## src/rtl/bin2bcd_seq_pkg.sv

```systemverilog
// Shared BCD constants and FSM encoding for the binary/BCD conversion blocks.
`timescale 1ns/1ps
package bcd_pkg;

    localparam int         BCD_DIGIT_W    = 4;
    localparam logic [3:0] BCD_ADJ_THRESH = 4'd5;
    localparam logic [3:0] BCD_ADJ_ADD    = 4'd3;

    typedef enum logic [1:0] {
        ST_IDLE  = 2'd0,
        ST_SHIFT = 2'd1,
        ST_DONE  = 2'd2
    } state_t;

endpackage

```

## src/rtl/bin2bcd_seq_if.sv

```systemverilog
// Request/response bundle of the iterative binary-to-BCD converter.
`timescale 1ns/1ps
interface bin2bcd_seq_if #(
    parameter int WIDTH  = 8,
    parameter int DIGITS = 3
);
    // Valid/ready: a transfer happens on a rising edge where valid and ready are
    // both high; the source keeps valid and data steady until that edge.
    logic                  in_valid;
    logic                  in_ready;
    logic [WIDTH-1:0]      bin;
    logic                  out_valid;
    logic                  out_ready;
    logic [4*DIGITS-1:0]   bcd;

    modport master (
        output in_valid, bin, out_ready,
        input  in_ready, out_valid, bcd
    );

    modport slave (
        input  in_valid, bin, out_ready,
        output in_ready, out_valid, bcd
    );

endinterface

```

## src/rtl/bin2bcd_seq_digit_adj.sv

```systemverilog
// One double-dabble correction: a 4-bit digit of 5 or more gets 3 added, no carry out.
`timescale 1ns/1ps
module bcd_digit_adj
    import bcd_pkg::*;
(
    input  logic [BCD_DIGIT_W-1:0] digit_i,
    output logic [BCD_DIGIT_W-1:0] digit_o
);

    always_comb begin
        digit_o = digit_i;
        if (digit_i >= BCD_ADJ_THRESH) begin
            digit_o = digit_i + BCD_ADJ_ADD;
        end
    end

endmodule

```

## src/rtl/bin2bcd_seq.sv

```systemverilog
// Iterative binary-to-BCD converter: one shift-and-add-3 step per clock, one job in flight.
`timescale 1ns/1ps
module bin2bcd_seq
    import bcd_pkg::*;
#(
    parameter int WIDTH  = 8,
    parameter int DIGITS = 3
) (
    input  logic          clk,
    input  logic          rst_n,
    bin2bcd_seq_if.slave  bus,
    output state_t        state_o
);

    localparam int BW    = DIGITS * BCD_DIGIT_W;
    localparam int SW    = BW + WIDTH;
    localparam int CNT_W = $clog2(WIDTH + 1);

    state_t           state_q, state_d;
    logic [SW-1:0]    scratch_q, scratch_d;
    logic [CNT_W-1:0] count_q, count_d;
    logic [BW-1:0]    bcd_q, bcd_d;

    logic [BW-1:0]    adj_digits;
    logic [SW-1:0]    shifted;

    for (genvar g = 0; g < DIGITS; g++) begin : g_adj
        bcd_digit_adj u_adj (
            .digit_i (scratch_q[WIDTH + BCD_DIGIT_W*g +: BCD_DIGIT_W]),
            .digit_o (adj_digits[BCD_DIGIT_W*g +: BCD_DIGIT_W])
        );
    end

    // Adjust first, then shift; the adjusted top bit can never be set with legal parameters.
    assign shifted = {adj_digits[BW-2:0], scratch_q[WIDTH-1:0], 1'b0};

    always_ff @(posedge clk) begin
        if (!rst_n) begin
            state_q   <= ST_IDLE;
            scratch_q <= '0;
            count_q   <= '0;
            bcd_q     <= '0;
        end else begin
            state_q   <= state_d;
            scratch_q <= scratch_d;
            count_q   <= count_d;
            bcd_q     <= bcd_d;
        end
    end

    always_comb begin
        state_d   = state_q;
        scratch_d = scratch_q;
        count_d   = count_q;
        bcd_d     = bcd_q;
        case (state_q)
            ST_IDLE: begin
                if (bus.in_valid) begin
                    state_d   = ST_SHIFT;
                    scratch_d = {{BW{1'b0}}, bus.bin};
                    count_d   = CNT_W'(WIDTH);
                end
            end
            ST_SHIFT: begin
                scratch_d = shifted;
                count_d   = count_q - CNT_W'(1);
                if (count_q == CNT_W'(1)) begin
                    state_d = ST_DONE;
                    bcd_d   = shifted[SW-1:WIDTH];
                end
            end
            ST_DONE: begin
                if (bus.out_ready) begin
                    state_d = ST_IDLE;
                end
            end
            default: state_d = ST_IDLE;
        endcase
    end

    always_comb begin
        bus.in_ready  = (state_q == ST_IDLE);
        bus.out_valid = (state_q == ST_DONE);
    end

    assign bus.bcd = bcd_q;
    assign state_o = state_q;

endmodule

```

## src/flat_wrapper.sv

```systemverilog
// flat-port wrapper written by rule: the top's interface ports become plain ports
module bin2bcd_seq_flat import bcd_pkg::*;
#(
    parameter int WIDTH  = 8,
    parameter int DIGITS = 3
)
  (clk, rst_n, state_o, bus_in_valid, bus_bin, bus_out_ready, bus_in_ready, bus_out_valid, bus_bcd);
  bin2bcd_seq_if #(.WIDTH(WIDTH), .DIGITS(DIGITS)) bus_i ();
  input  logic clk;
  input  logic rst_n;
  output state_t state_o;
  input wire logic [$bits(bus_i.in_valid)-1:0] bus_in_valid;
  input wire logic [$bits(bus_i.bin)-1:0] bus_bin;
  input wire logic [$bits(bus_i.out_ready)-1:0] bus_out_ready;
  output wire logic [$bits(bus_i.in_ready)-1:0] bus_in_ready;
  output wire logic [$bits(bus_i.out_valid)-1:0] bus_out_valid;
  output wire logic [$bits(bus_i.bcd)-1:0] bus_bcd;
  assign bus_i.in_valid = bus_in_valid;
  assign bus_i.bin = bus_bin;
  assign bus_i.out_ready = bus_out_ready;
  assign bus_in_ready = bus_i.in_ready;
  assign bus_out_valid = bus_i.out_valid;
  assign bus_bcd = bus_i.bcd;
  bin2bcd_seq #(.WIDTH(WIDTH), .DIGITS(DIGITS)) u_core (.clk(clk), .rst_n(rst_n), .bus(bus_i), .state_o(state_o));
endmodule
```

## config.mk

```make
export PLATFORM = ihp-sg13g2
export DESIGN_NAME = bin2bcd_seq_flat
export DESIGN_NICKNAME = d
export VERILOG_FILES = /design/src/rtl/bin2bcd_seq_pkg.sv /design/src/rtl/bin2bcd_seq_if.sv /design/src/rtl/bin2bcd_seq_digit_adj.sv /design/src/rtl/bin2bcd_seq.sv /design/src/flat_wrapper.sv
export SDC_FILE = /design/constraint.sdc
export NUM_CORES = 1
export LEC_CHECK = 0
export ABC_AREA = 1
export BUFFER_PORTS_ARGS = -buffer_cell sg13g2_buf_1
export CORE_MARGIN = 20
export CORE_UTILIZATION = 25
export CTS_BUF_LIST = sg13g2_buf_2 sg13g2_buf_4 sg13g2_buf_8
export CTS_CLUSTER_DIAMETER = 50
export DETAILED_ROUTE_END_ITERATION = 16
export PLACE_DENSITY = 0.52
export SLEW_MARGIN = 20
export SYNTH_ARGS = -nofsm -noshare
export SYNTH_HDL_FRONTEND = slang
export SYNTH_HIERARCHICAL = 1
export SYNTH_SLANG_ARGS = --single-unit
```

## constraint.sdc

```tcl
create_clock -name clk -period 1.2 [get_ports clk]
set_input_delay 0.12 -clock clk [delete_from_list [all_inputs] [get_ports clk]]
set_output_delay 0.12 -clock clk [all_outputs]
set_load 0.05 [all_outputs]
```

Word-level counts from Yosys, hierarchy flattened --
Index checks and enable logic that the tools add are counted.
Operators by class: add/subtract/negate cells 4, equal/unequal tests 6, reduce and logical (&&, ||, !) cells 5, magnitude comparators 3, mux-type cells 11
Operators with widths (number):
- one-hot mux 20 bit (2 select lines) | 1
- two-way mux 20 bit | 1
- >= comparator 4 x 3 -> 1 bit (second input constant) | 3
- two-way mux 4 bit | 3
- adder 4 x 2 -> 4 bit (second input constant) | 2
- one-hot mux 4 bit (2 select lines) | 1
- two-way mux 2 bit | 3
- one-hot mux 2 bit (3 select lines) | 1
- equality test 4 x 1 -> 1 bit (second input constant) | 1
- != test 2 bit (second input constant) | 2
- AND reduction 2 bit | 2
- subtractor 4 x 1 -> 4 bit (second input constant) | 1
- adder 3 x 2 -> 3 bit (second input constant) | 1
- two-way mux 3 bit | 1
- AND reduction 3 bit | 1
- equality test 2 x 1 -> 1 bit (second input constant) | 1
- equality test 2 bit (second input constant) | 1
- logical NOT 2 bit | 1
- != test 2 x 1 -> 1 bit (second input constant) | 1
- nonzero test 2 bit | 1
Word-level totals: word-level logic and storage cells 33, bits in registers 38, output and inout bits 16

Depth between registers and ports, before layout --
Gate-level depths: netlist of run 1.
word-level depth 3, gate-level depth with buffers 10, gate-level depth less buffers 10

By module --
The synthesis of run 1 kept the hierarchy.
Modules (own cells, without submodules):
- bin2bcd_seq | area an instance 3345.2 µm², cells each 189, times used 1
- bcd_digit_adj | area an instance 134.3 µm², cells each 14, times used 3

Least setup slack after synthesis of run 1 --
OpenSTA, ideal clock, no wires.
path kind reg2reg, start point register u_core.state_q[1], in the netlist u_core/state_o[1], end point register u_core.state_q[1], in the netlist u_core/state_o[1], arrival time 0.940 ns, setup time 0.125 ns, path slack 0.135 ns, cell stages (with the launch flop) 5, required time 1.075 ns, path through dfrbpq_1 > inv_4 > nor2_1 > nand2b_1 > a21oi_1
Between the ends: cells in the longest elaborated chain, start to end 3, elaborated cells between the ends (all ways) 8, classes of those cells eq/ne (5); mux (1); reduce/logical (2)
RTL lines:
- start, declared | RTL line bin2bcd_seq.sv:19 | state_t state_q, state_d;
- start signal, assigned | RTL line bin2bcd_seq.sv:44 | state_q <= state_d;
- equality test 2 bit (*)
- named net bus_out_valid | RTL line flat_wrapper.sv:16 | output wire logic [$bits(bus_i.out_valid)-1:0] bus_out_valid;
- != test 2 bit (no line)
- AND reduction 3 bit (no line)
Mark *: on every way through the listed nets, which the timed path passes. The rest lies on a longest branch. A chain may end at the register's enable or synchronous reset.

Worst setup path in the final report of run 1 --
start point register u_core.count_q[1], end point register u_core.bcd_q[1], in the netlist u_core/bus.bcd[1]
Between the ends: cells in the longest elaborated chain, start to end 2
RTL lines:
- start, declared | RTL line bin2bcd_seq.sv:21 | logic [CNT_W-1:0] count_q, count_d;
- start signal, assigned | RTL line bin2bcd_seq.sv:46 | count_q <= count_d;
- equality test 4 x 1 -> 1 bit | RTL line bin2bcd_seq.sv:67 | if (count_q == CNT_W'(1)) begin
- AND reduction 2 bit (no line)
- end signal, assigned | RTL line bin2bcd_seq.sv:42 | bcd_q <= '0;
- end signal, assigned | RTL line bin2bcd_seq.sv:47 | bcd_q <= bcd_d;
- end, declared | RTL line bin2bcd_seq.sv:22 | logic [BW-1:0] bcd_q, bcd_d;
Every way passes these cells.

==> results of run 1 <==
[layout by cell type (no fill, tap or decap), drive strengths merged]
cell type and instances:
a21oi 24, a22oi 14, buf 51, dfrbpq 38, inv 21, nand2 39, nand2b 2, nand3 4
nand3b 12, nor2 41, nor2b 10, nor3 2, o21ai 9, tiehi 38, xnor2 5
[final timing paths]
check / depth (start not counted) / endpoint / slack, ns
worst min-delay path: 3 / u_core/scratch_q[4] / 0.1
worst min register to register: 2 / u_core/bus.bcd[1] / 0.31
worst max register to register: 7 / u_core/bus.bcd[1] / 0.17
worst max-delay path: 7 / u_core/bus.bcd[1] / 0.17
[power by group through the flow]
stage / combinational, mW / clock [mW] / sequential, mW
3_3_place_gp: 0.257 / 0 / 1.83
4_1_cts: 0.261 / 0.593 / 1.81
2_1_floorplan: 0.191 / 0 / 1.85
5_1_grt: 0.295 / 0.638 / 1.81
6_report: 0.260 / 0.570 / 1.81
3_5_place_dp: 0.259 / 0 / 1.83
[tightest hold or removal path, delay by kind of cell]
kind                   cells  cell delay [ns]
AO/OA/AOI/OAI              2             0.13
buffers and inverters      1             0.05
[sequential cells by signal, indices dropped and copies added (netlist names)]
register	count
u_core/bus.bcd	12
u_core/scratch_q	20
u_core/count_q	4
u_core/state_o	2
[layout make-up]
type	count	area, sq um	area share [%]
tie cells	38	276	6.42
inverters	19	152	3.55
clock inverters	2	10.9	0.254
repair buffers	42	314	7.31
flip-flops and latches	38	1860	43.4
clock buffers	9	131	3.04
multi-input cells	162	1550	36.1
[through the flow]
step | hold slack [ns] | cells | worst slack [ns] | util, %
CTS | 0.0859 | 310 | 0.163 | 30.0
global route | 0.0778 | 310 | 0.0466 | 30.0
floorplan | 0.256 | 267 | 0.135 | -
global placement | 0.300 | 299 | 0.204 | 29.1
finish | 0.0962 | 310 | 0.165 | 30.0
detailed placement | 0.300 | 299 | 0.177 | 29.1
[routing by layer]
layer,vias up,track usage [%],wire length [um]
Metal1,902,-,-
Metal2,686,8.48,3250
Metal3,8,5.05,2570
Metal4,0,0,36
Metal5,-,0,0
==> results.cfg, run 1 <==
[global_route]
grt_max_degree = 9
antenna_found_initial = 0
grt_pass1_wl_um = 9790
first_global_vias = 1704
grt_usage_pct = 3.28
overflow = 0

[floorplan]
tap_cells = 0
die_w_um = 162
initial_utilization_pct = 26.1
die-area_sq_um = 26300
rows = 31
fp.dieH_um = 162
coreArea_sq_um = 14300
io_pins = 28

[detailed_routing]
drtPass1Iterations = 4
ant_nets = 0
num_vias = 1596
drt_wl_total_um = 5850
drcViolationCount = 0
wl_per_cell_um = 18.9
drt_iter0_drc = 43
via_per_inst = 5.15

[worst_setup_path]
critPathArrivalTime_ns = 1.15
crit_buf_inv = 2
critPathLaunch = u_core/count_q[1]
crit_family = simple AND/OR/NAND/NOR gates
start_kind = flip-flop
crit_fanout = 8
slowest_stage = dfrbpq_1
slowest_delay_ns = 0.22
endpoint_kind = flip-flop
worstSetupPathType = flip-flop to flip-flop
timing.rr.start = u_core/count_q[1]
cp.required_ns = 1.32
cp_cell_sequence = inv_4 -> nand2_2 -> nor3_2 -> buf_1 -> nand3b_1 -> nand2_1 -> nor2_2

[power]
peakVddDrop_v = 0.0139
internal_power_mw = 2.15
pwr-share-comb_pct = 9.9
p_leak_nw = 636
p_per_area_nw_per_um2 = 615
p_switching_mw = 0.494
switching_share_pct = 18.7
power.total_mw = 2.64
pwr-share-seq_pct = 68.5
clock_power_share_pct = 21.6

[timing]
max_slew_margin_pct = 91.0
worst_slew_pin_slew_ns = 0.227
timing.fmax_ghz = 0.966
post-route-period-util_pct = 86.2
setup_viol = 0
drv_fanout = 0
fin_skew_ns = 0.00423
hold_viol_final = 0
rsz0062_at_grt = false
slew_viol_final = 0
period_minus_slack_ns = 1.03
setup-tns-final_ns = 0

[hold_path]
hold_path_class = primary input to flip-flop
worstHoldStart = bus_bin[4]

[placed_design]
gp_congestion = 0.473
placed_cell_area_sq_um = 4150
hpwl_um = 4660
io_buffers = 27

[flow_run]
drv_cap = 0

[clock_network]
root_buffer = buf_4
cts_resized = 0
cts_tree = built
cts_setup_buffers = 0
cts_hold_buffers = 0
cts_buffers = 9
clk_latency_ns = 0.23
htreeDepth = 3
clockBufferDepth = 2
clkTransAtPathRegs_ns = 0.04
cts_sinks = 38

[final_layout]
drive_gt1_share_pct = 18.1
final_cell_area_sq_um = 4290
fill_cells = 978
nNetsFinal = 322
area_growth_pct = 15.0
n_antenna_cell = 0

[synth]
synth_warnings = 7
syn_area_per_cell_sq_um = 16.2
synth_area_sq_um = 3730
synth_cells = 230

[run_status]
status = finished clean
Note: power is estimated with default switching activity, not from simulation.
==> run 2: changes to the inputs <==
--- a/config.mk
+++ b/config.mk
@@ -12,7 +12,7 @@
 export CTS_BUF_LIST = sg13g2_buf_2 sg13g2_buf_4 sg13g2_buf_8
 export CTS_CLUSTER_DIAMETER = 50
 export DETAILED_ROUTE_END_ITERATION = 16
-export PLACE_DENSITY = 0.52
+export PLACE_DENSITY = 0.53
 export SLEW_MARGIN = 20
 export SYNTH_ARGS = -nofsm -noshare
 export SYNTH_HDL_FRONTEND = slang
==> constraint.sdc (replaced) <==
create_clock -name clk -period 0.86 [get_ports clk]
set_input_delay 0.086 -clock clk [delete_from_list [all_inputs] [get_ports clk]]
set_output_delay 0.086 -clock clk [all_outputs]
set_load 0.05 [all_outputs]
==> results.cfg, run 2 (synthesized netlist as in run 1, its figures left out) <==
[run_status]
status = finished with violations
failed_checks = negative setup slack

[floorplan]
fp.dieH_um = 162
die_w_um = 162
die-area_sq_um = 26300
tap_cells = 0
rows = 31
initial_utilization_pct = 26.1
io_pins = 28
coreArea_sq_um = 14300

[clock_network]
htreeDepth = 3
clockBufferDepth = 2
cts_tree = built
clk_latency_ns = 0.23
root_buffer = buf_4
clkTransAtPathRegs_ns = 0.04
cts_buffers = 9
cts_sinks = 38

[worst_setup_path]
slowest_stage = dfrbpq_2
endpoint_kind = flip-flop
worstSetupPathType = flip-flop to flip-flop
crit_fanout = 8
start_kind = flip-flop
cp_cell_sequence = inv_4 -> nand2_2 -> nor3_2 -> buf_2 -> nand2_2 -> inv_4 -> buf_16 -> nor2_2 -> nor2_2
crit_family = buffers and inverters
rrSetupSlack_ns = -0.02
slowest_delay_ns = 0.20
crit_buf_inv = 4
critPathArrivalTime_ns = 1.00
cp.required_ns = 0.97

[detailed_routing]
drt_iter0_drc = 56
drtPass1Iterations = 4
via_per_inst = 5.09
drcViolationCount = 0
wl_per_cell_um = 18.0
num_vias = 1765
ant_nets = 0
drt_wl_total_um = 6240

[timing]
rsz0062_at_grt = true
max_slew_margin_pct = 91.1
hold_viol_final = 0
slew_viol_final = 0
drv_fanout = 0
fin_skew_ns = 0.00600
post-route-period-util_pct = 103
setup-tns-final_ns = -0.156
timing.fmax_ghz = 1.13
setup_viol = 10
period_minus_slack_ns = 0.884
worst_slew_pin_slew_ns = 0.222
hold_ws_ns = 0.0630
setup_ws_ns = -0.0244

[final_layout]
top_register = u_core/scratch_q
final_cell_area_sq_um = 4760
n_antenna_cell = 0
mostFrequentLayoutCells = buf_1 (58), tiehi (38), dfrbpq_1 (29)
fill_cells = 961
area_growth_pct = 27.4
drive_gt1_share_pct = 25.4
final_util_pct = 33.3
largest_reg_flops = 20
layout_commonest_cell = buf_1
nNetsFinal = 359
finalNonFillerCells = 347

[placed_design]
hpwl_um = 4740
placed_cell_area_sq_um = 4400
gp_congestion = 0.484
placed_cells = 320
io_buffers = 27

[global_route]
overflow = 0
antenna_found_initial = 0
grt_usage_pct = 3.48
grt_pass1_wl_um = 10300
first_global_vias = 1834
grt_max_degree = 9

[hold_path]
hold_path_class = primary input to flip-flop

[flow_run]
drv_cap = 0

[power]
p_leak_nw = 615
p_per_area_nw_per_um2 = 798
peakVddDrop_v = 0.0157
[run 2: cell count changes in the layout (fill, tap and decap cells not counted), moves of 3 or more]
cell      delta
buf_1       +18
buf_2       +10
buf_4        +3
buf_8        +5
dfrbpq_1     -9
dfrbpq_2     +9
[run 2: area by class of cell]
type	count	area (sq um)	area share, %
repair buffers	79	742	15.6
tie cells	38	276	5.80
clock buffers	9	131	2.75
clock inverters	2	10.9	0.229
flip-flops and latches	38	1880	39.5
multi-input cells	162	1570	33.0
inverters	19	152	3.20
[run 2: worst reg2reg max path: stages, from the launching register on]
cell	delay, ns
dfrbpq_2	0.20
inv_4	0.03
nand2_2	0.05
nor3_2	0.10
buf_2	0.10
nand2_2	0.06
inv_4	0.06
buf_16	0.09
nor2_2	0.03
nor2_2	0.05
[run 2: stage by stage]
step,total power [mW],setup WS [ns]
after floorplan,2.86,-0.0489
after global placement,2.98,-0.0113
after detailed placement,2.98,-0.0310
after CTS,3.79,-0.0187
after global routing,3.96,-0.0964
final,3.80,-0.0244
[run 2: repair_timing]
action | CTS | global route
hold buffers | 0 | 0
endpoints found under the setup margin | 16 | 33
resized for setup | 6 | 21
pin swaps | 8 | 18
setup buffers | 2 | 14
[run 2: worst paths after layout]
| path | endpoint | cells past startpoint | from |
|---|---|---|---|
| hold reg to reg | u_core/bus.bcd[7] | 2 | u_core/bus.bcd[7] |
| setup reg to reg | u_core/bus.bcd[5] | 9 | u_core/count_q[1] |
| setup / recovery | u_core/bus.bcd[5] | 9 | u_core/count_q[1] |
| hold / removal | u_core/state_o[1] | 3 | bus_out_ready |
[run 2: report_power, final]
part / total (mW) / internal [mW] / switching (mW)
clock network: 0.798 / 0.390 / 0.408
registers: 2.52 / 2.49 / 0.0306
logic: 0.473 / 0.196 / 0.277
[run 2: per-layer routing]
| metal | wire length (um) | part of all wire, % | up-vias | GRT usage (%) |
|---|---|---|---|---|
| Metal1 | - | - | 980 | - |
| Metal2 | 3470 | 56 | 773 | 9.13 |
| Metal3 | 2730 | 44 | 12 | 5.28 |
| Metal4 | 36 | 0.58 | 0 | 0 |
| Metal5 | 0 | 0 | - | 0 |
==> run 3: changes to the inputs <==
--- a/config.mk
+++ b/config.mk
@@ -7,12 +7,14 @@
 export LEC_CHECK = 0
 export ABC_AREA = 1
 export BUFFER_PORTS_ARGS = -buffer_cell sg13g2_buf_1
+export CELL_PAD_IN_SITES_DETAIL_PLACEMENT = 1
+export CELL_PAD_IN_SITES_GLOBAL_PLACEMENT = 2
 export CORE_MARGIN = 20
 export CORE_UTILIZATION = 25
 export CTS_BUF_LIST = sg13g2_buf_2 sg13g2_buf_4 sg13g2_buf_8
 export CTS_CLUSTER_DIAMETER = 50
 export DETAILED_ROUTE_END_ITERATION = 16
-export PLACE_DENSITY = 0.53
+export PLACE_DENSITY = 0.69
 export SLEW_MARGIN = 20
 export SYNTH_ARGS = -nofsm -noshare
 export SYNTH_HDL_FRONTEND = slang
==> results.cfg, run 3 (synthesized netlist as in run 1, its figures left out) <==
[clock_network]
cts_hold_buffers = 0
root_buffer = buf_4
cts_buffers = 9
htreeDepth = 3
clockBufferDepth = 2
cts_sinks = 38
clk_latency_ns = 0.23
cts_tree = built
clkTransAtPathRegs_ns = 0.04

[final_layout]
nNetsFinal = 370
final_util_pct = 36.0
area_growth_pct = 37.9
drive_gt1_share_pct = 30.9
top_register = u_core/scratch_q
layout_commonest_cell = buf_1
n_antenna_cell = 0
mostFrequentLayoutCells = buf_1 (61), tiehi (38), dfrbpq_1 (32)
largest_reg_flops = 20

[detailed_routing]
drt_iter0_drc = 31
drt_wl_total_um = 7270
drcViolationCount = 0
num_vias = 1777
wl_per_cell_um = 20.1
via_per_inst = 4.91
ant_nets = 0
drtPass1Iterations = 4

[worst_setup_path]
timing.rr.start = u_core/count_q[1]
critPathArrivalTime_ns = 1.04
start_kind = flip-flop
cp.required_ns = 0.98
rr_worst_depth = 8
r2r_end = u_core/bus.bcd[10]
endpoint_kind = flip-flop
crit_fanout = 3
rrSetupSlack_ns = -0.06
worstSetupPathType = flip-flop to flip-flop

[floorplan]
coreArea_sq_um = 14300
die-area_sq_um = 26300
die_w_um = 162
initial_utilization_pct = 26.1
rows = 31
tap_cells = 0
fp.dieH_um = 162
io_pins = 28

[timing]
fin_skew_ns = 0.00499
drv_fanout = 0
post-route-period-util_pct = 107
setup_ws_ns = -0.0611
hold_viol_final = 0
setup-tns-final_ns = -0.488
max_slew_margin_pct = 91.0
slew_viol_final = 0
timing.fmax_ghz = 1.09
rsz0062_at_grt = true
setup_viol = 22
worst_slew_pin_slew_ns = 0.225
period_minus_slack_ns = 0.921

[power]
switching_share_pct = 19.3
p_leak_nw = 565
p_per_area_nw_per_um2 = 788
clock_power_share_pct = 22.6
pwr-share-seq_pct = 62.2
power.total_mw = 4.05
p_switching_mw = 0.784
internal_power_mw = 3.27
pwr-share-comb_pct = 15.2
peakVddDrop_v = 0.00733

[run_status]
status = finished with violations
failed_checks = negative setup slack

[global_route]
overflow = 0
use_metal4_pct = 0
grt_pass1_wl_um = 11900
metal3_usage_pct = 6.08
antenna_found_initial = 0
use_metal2_pct = 10.2
grt_usage_pct = 3.94
first_global_vias = 1995
grt_max_degree = 9
top_usage_layer = Metal2

[placed_design]
hpwl_um = 5510
io_buffers = 27
gp_congestion = 0.471

[flow_run]
drv_cap = 0

[hold_path]
hold_path_depth = 3
worstHoldEndpoint = u_core/scratch_q[2]
hold_path_class = primary input to flip-flop
worstHoldStart = bus_bin[2]
run 3: through the flow:
| step | setup WS [ns] | hold WS, ns | instances | cell area [sq um] |
|---|---|---|---|---|
| after detailed placement | -0.0680 | 0.296 | 329 | 4530 |
| after CTS | -0.0751 | 0.0505 | 357 | 4840 |
| final | -0.0611 | 0.0668 | 362 | 5150 |
| after global routing | -0.129 | 0.0499 | 362 | 5150 |
| after floorplan | -0.0489 | 0.222 | 267 | 4020 |
| after global placement | -0.0493 | 0.292 | 329 | 4530 |
run 3: power groups by stage:
stage / clock network (mW) / registers [mW] / logic [mW]
after floorplan: 0 / 2.59 / 0.268
after detailed placement: 0 / 2.55 / 0.458
after global placement: 0 / 2.55 / 0.452
after global routing: 1.03 / 2.53 / 0.670
final: 0.917 / 2.52 / 0.615
after CTS: 0.954 / 2.52 / 0.488
run 3: area by class of cell:
| cell class | count | area, sq um |
|---|---|---|
| Multi-Input combinational cell | 162 | 1630 |
| Clock buffer | 13 | 167 |
| Fill cell | 1061 | 9140 |
| Inverter | 19 | 152 |
| Sequential cell | 38 | 1870 |
| Timing Repair Buffer | 90 | 1040 |
| Tie cell | 38 | 276 |
| Clock inverter | 2 | 10.9 |
run 3: metal layers:
metal	vias up	routed length (um)	part of all wire [%]
Metal3	8	3050	42
Metal5	-	0	0
Metal1	1011	-	-
Metal4	0	60	0.83
Metal2	758	4160	57
run 3: timing repair:
| action | in CTS | in global routing |
|---|---|---|
| setup endpoints to repair | 31 | 41 |
| resized for setup | 11 | 43 |
| pin swaps | 11 | 12 |
| setup buffers | 13 | 7 |
run 3: worst max-delay path by stage:
stage                 startpoint                   end  cells after the start  slack [ns]
2_1_floorplan  u_core/state_o[0]  u_core/scratch_q[11]                      6       -0.05
3_3_place_gp   u_core/count_q[1]     u_core/bus.bcd[1]                      8       -0.05
3_5_place_dp   u_core/count_q[1]     u_core/bus.bcd[1]                      8       -0.07
4_1_cts        u_core/count_q[1]     u_core/bus.bcd[1]                      8       -0.08
5_1_grt        u_core/count_q[1]     u_core/bus.bcd[1]                      8       -0.13
6_report       u_core/count_q[1]    u_core/bus.bcd[10]                      8       -0.06
run 3: worst max-delay path, cell delays in order (launching register included):
cell and delay, ns:
dfrbpq_2 0.20, inv_4 0.03, nand2_2 0.05, nor3_2 0.14, buf_8 0.12, buf_1 0.09
nand3b_1 0.09, nand2_1 0.06, nor2_2 0.03
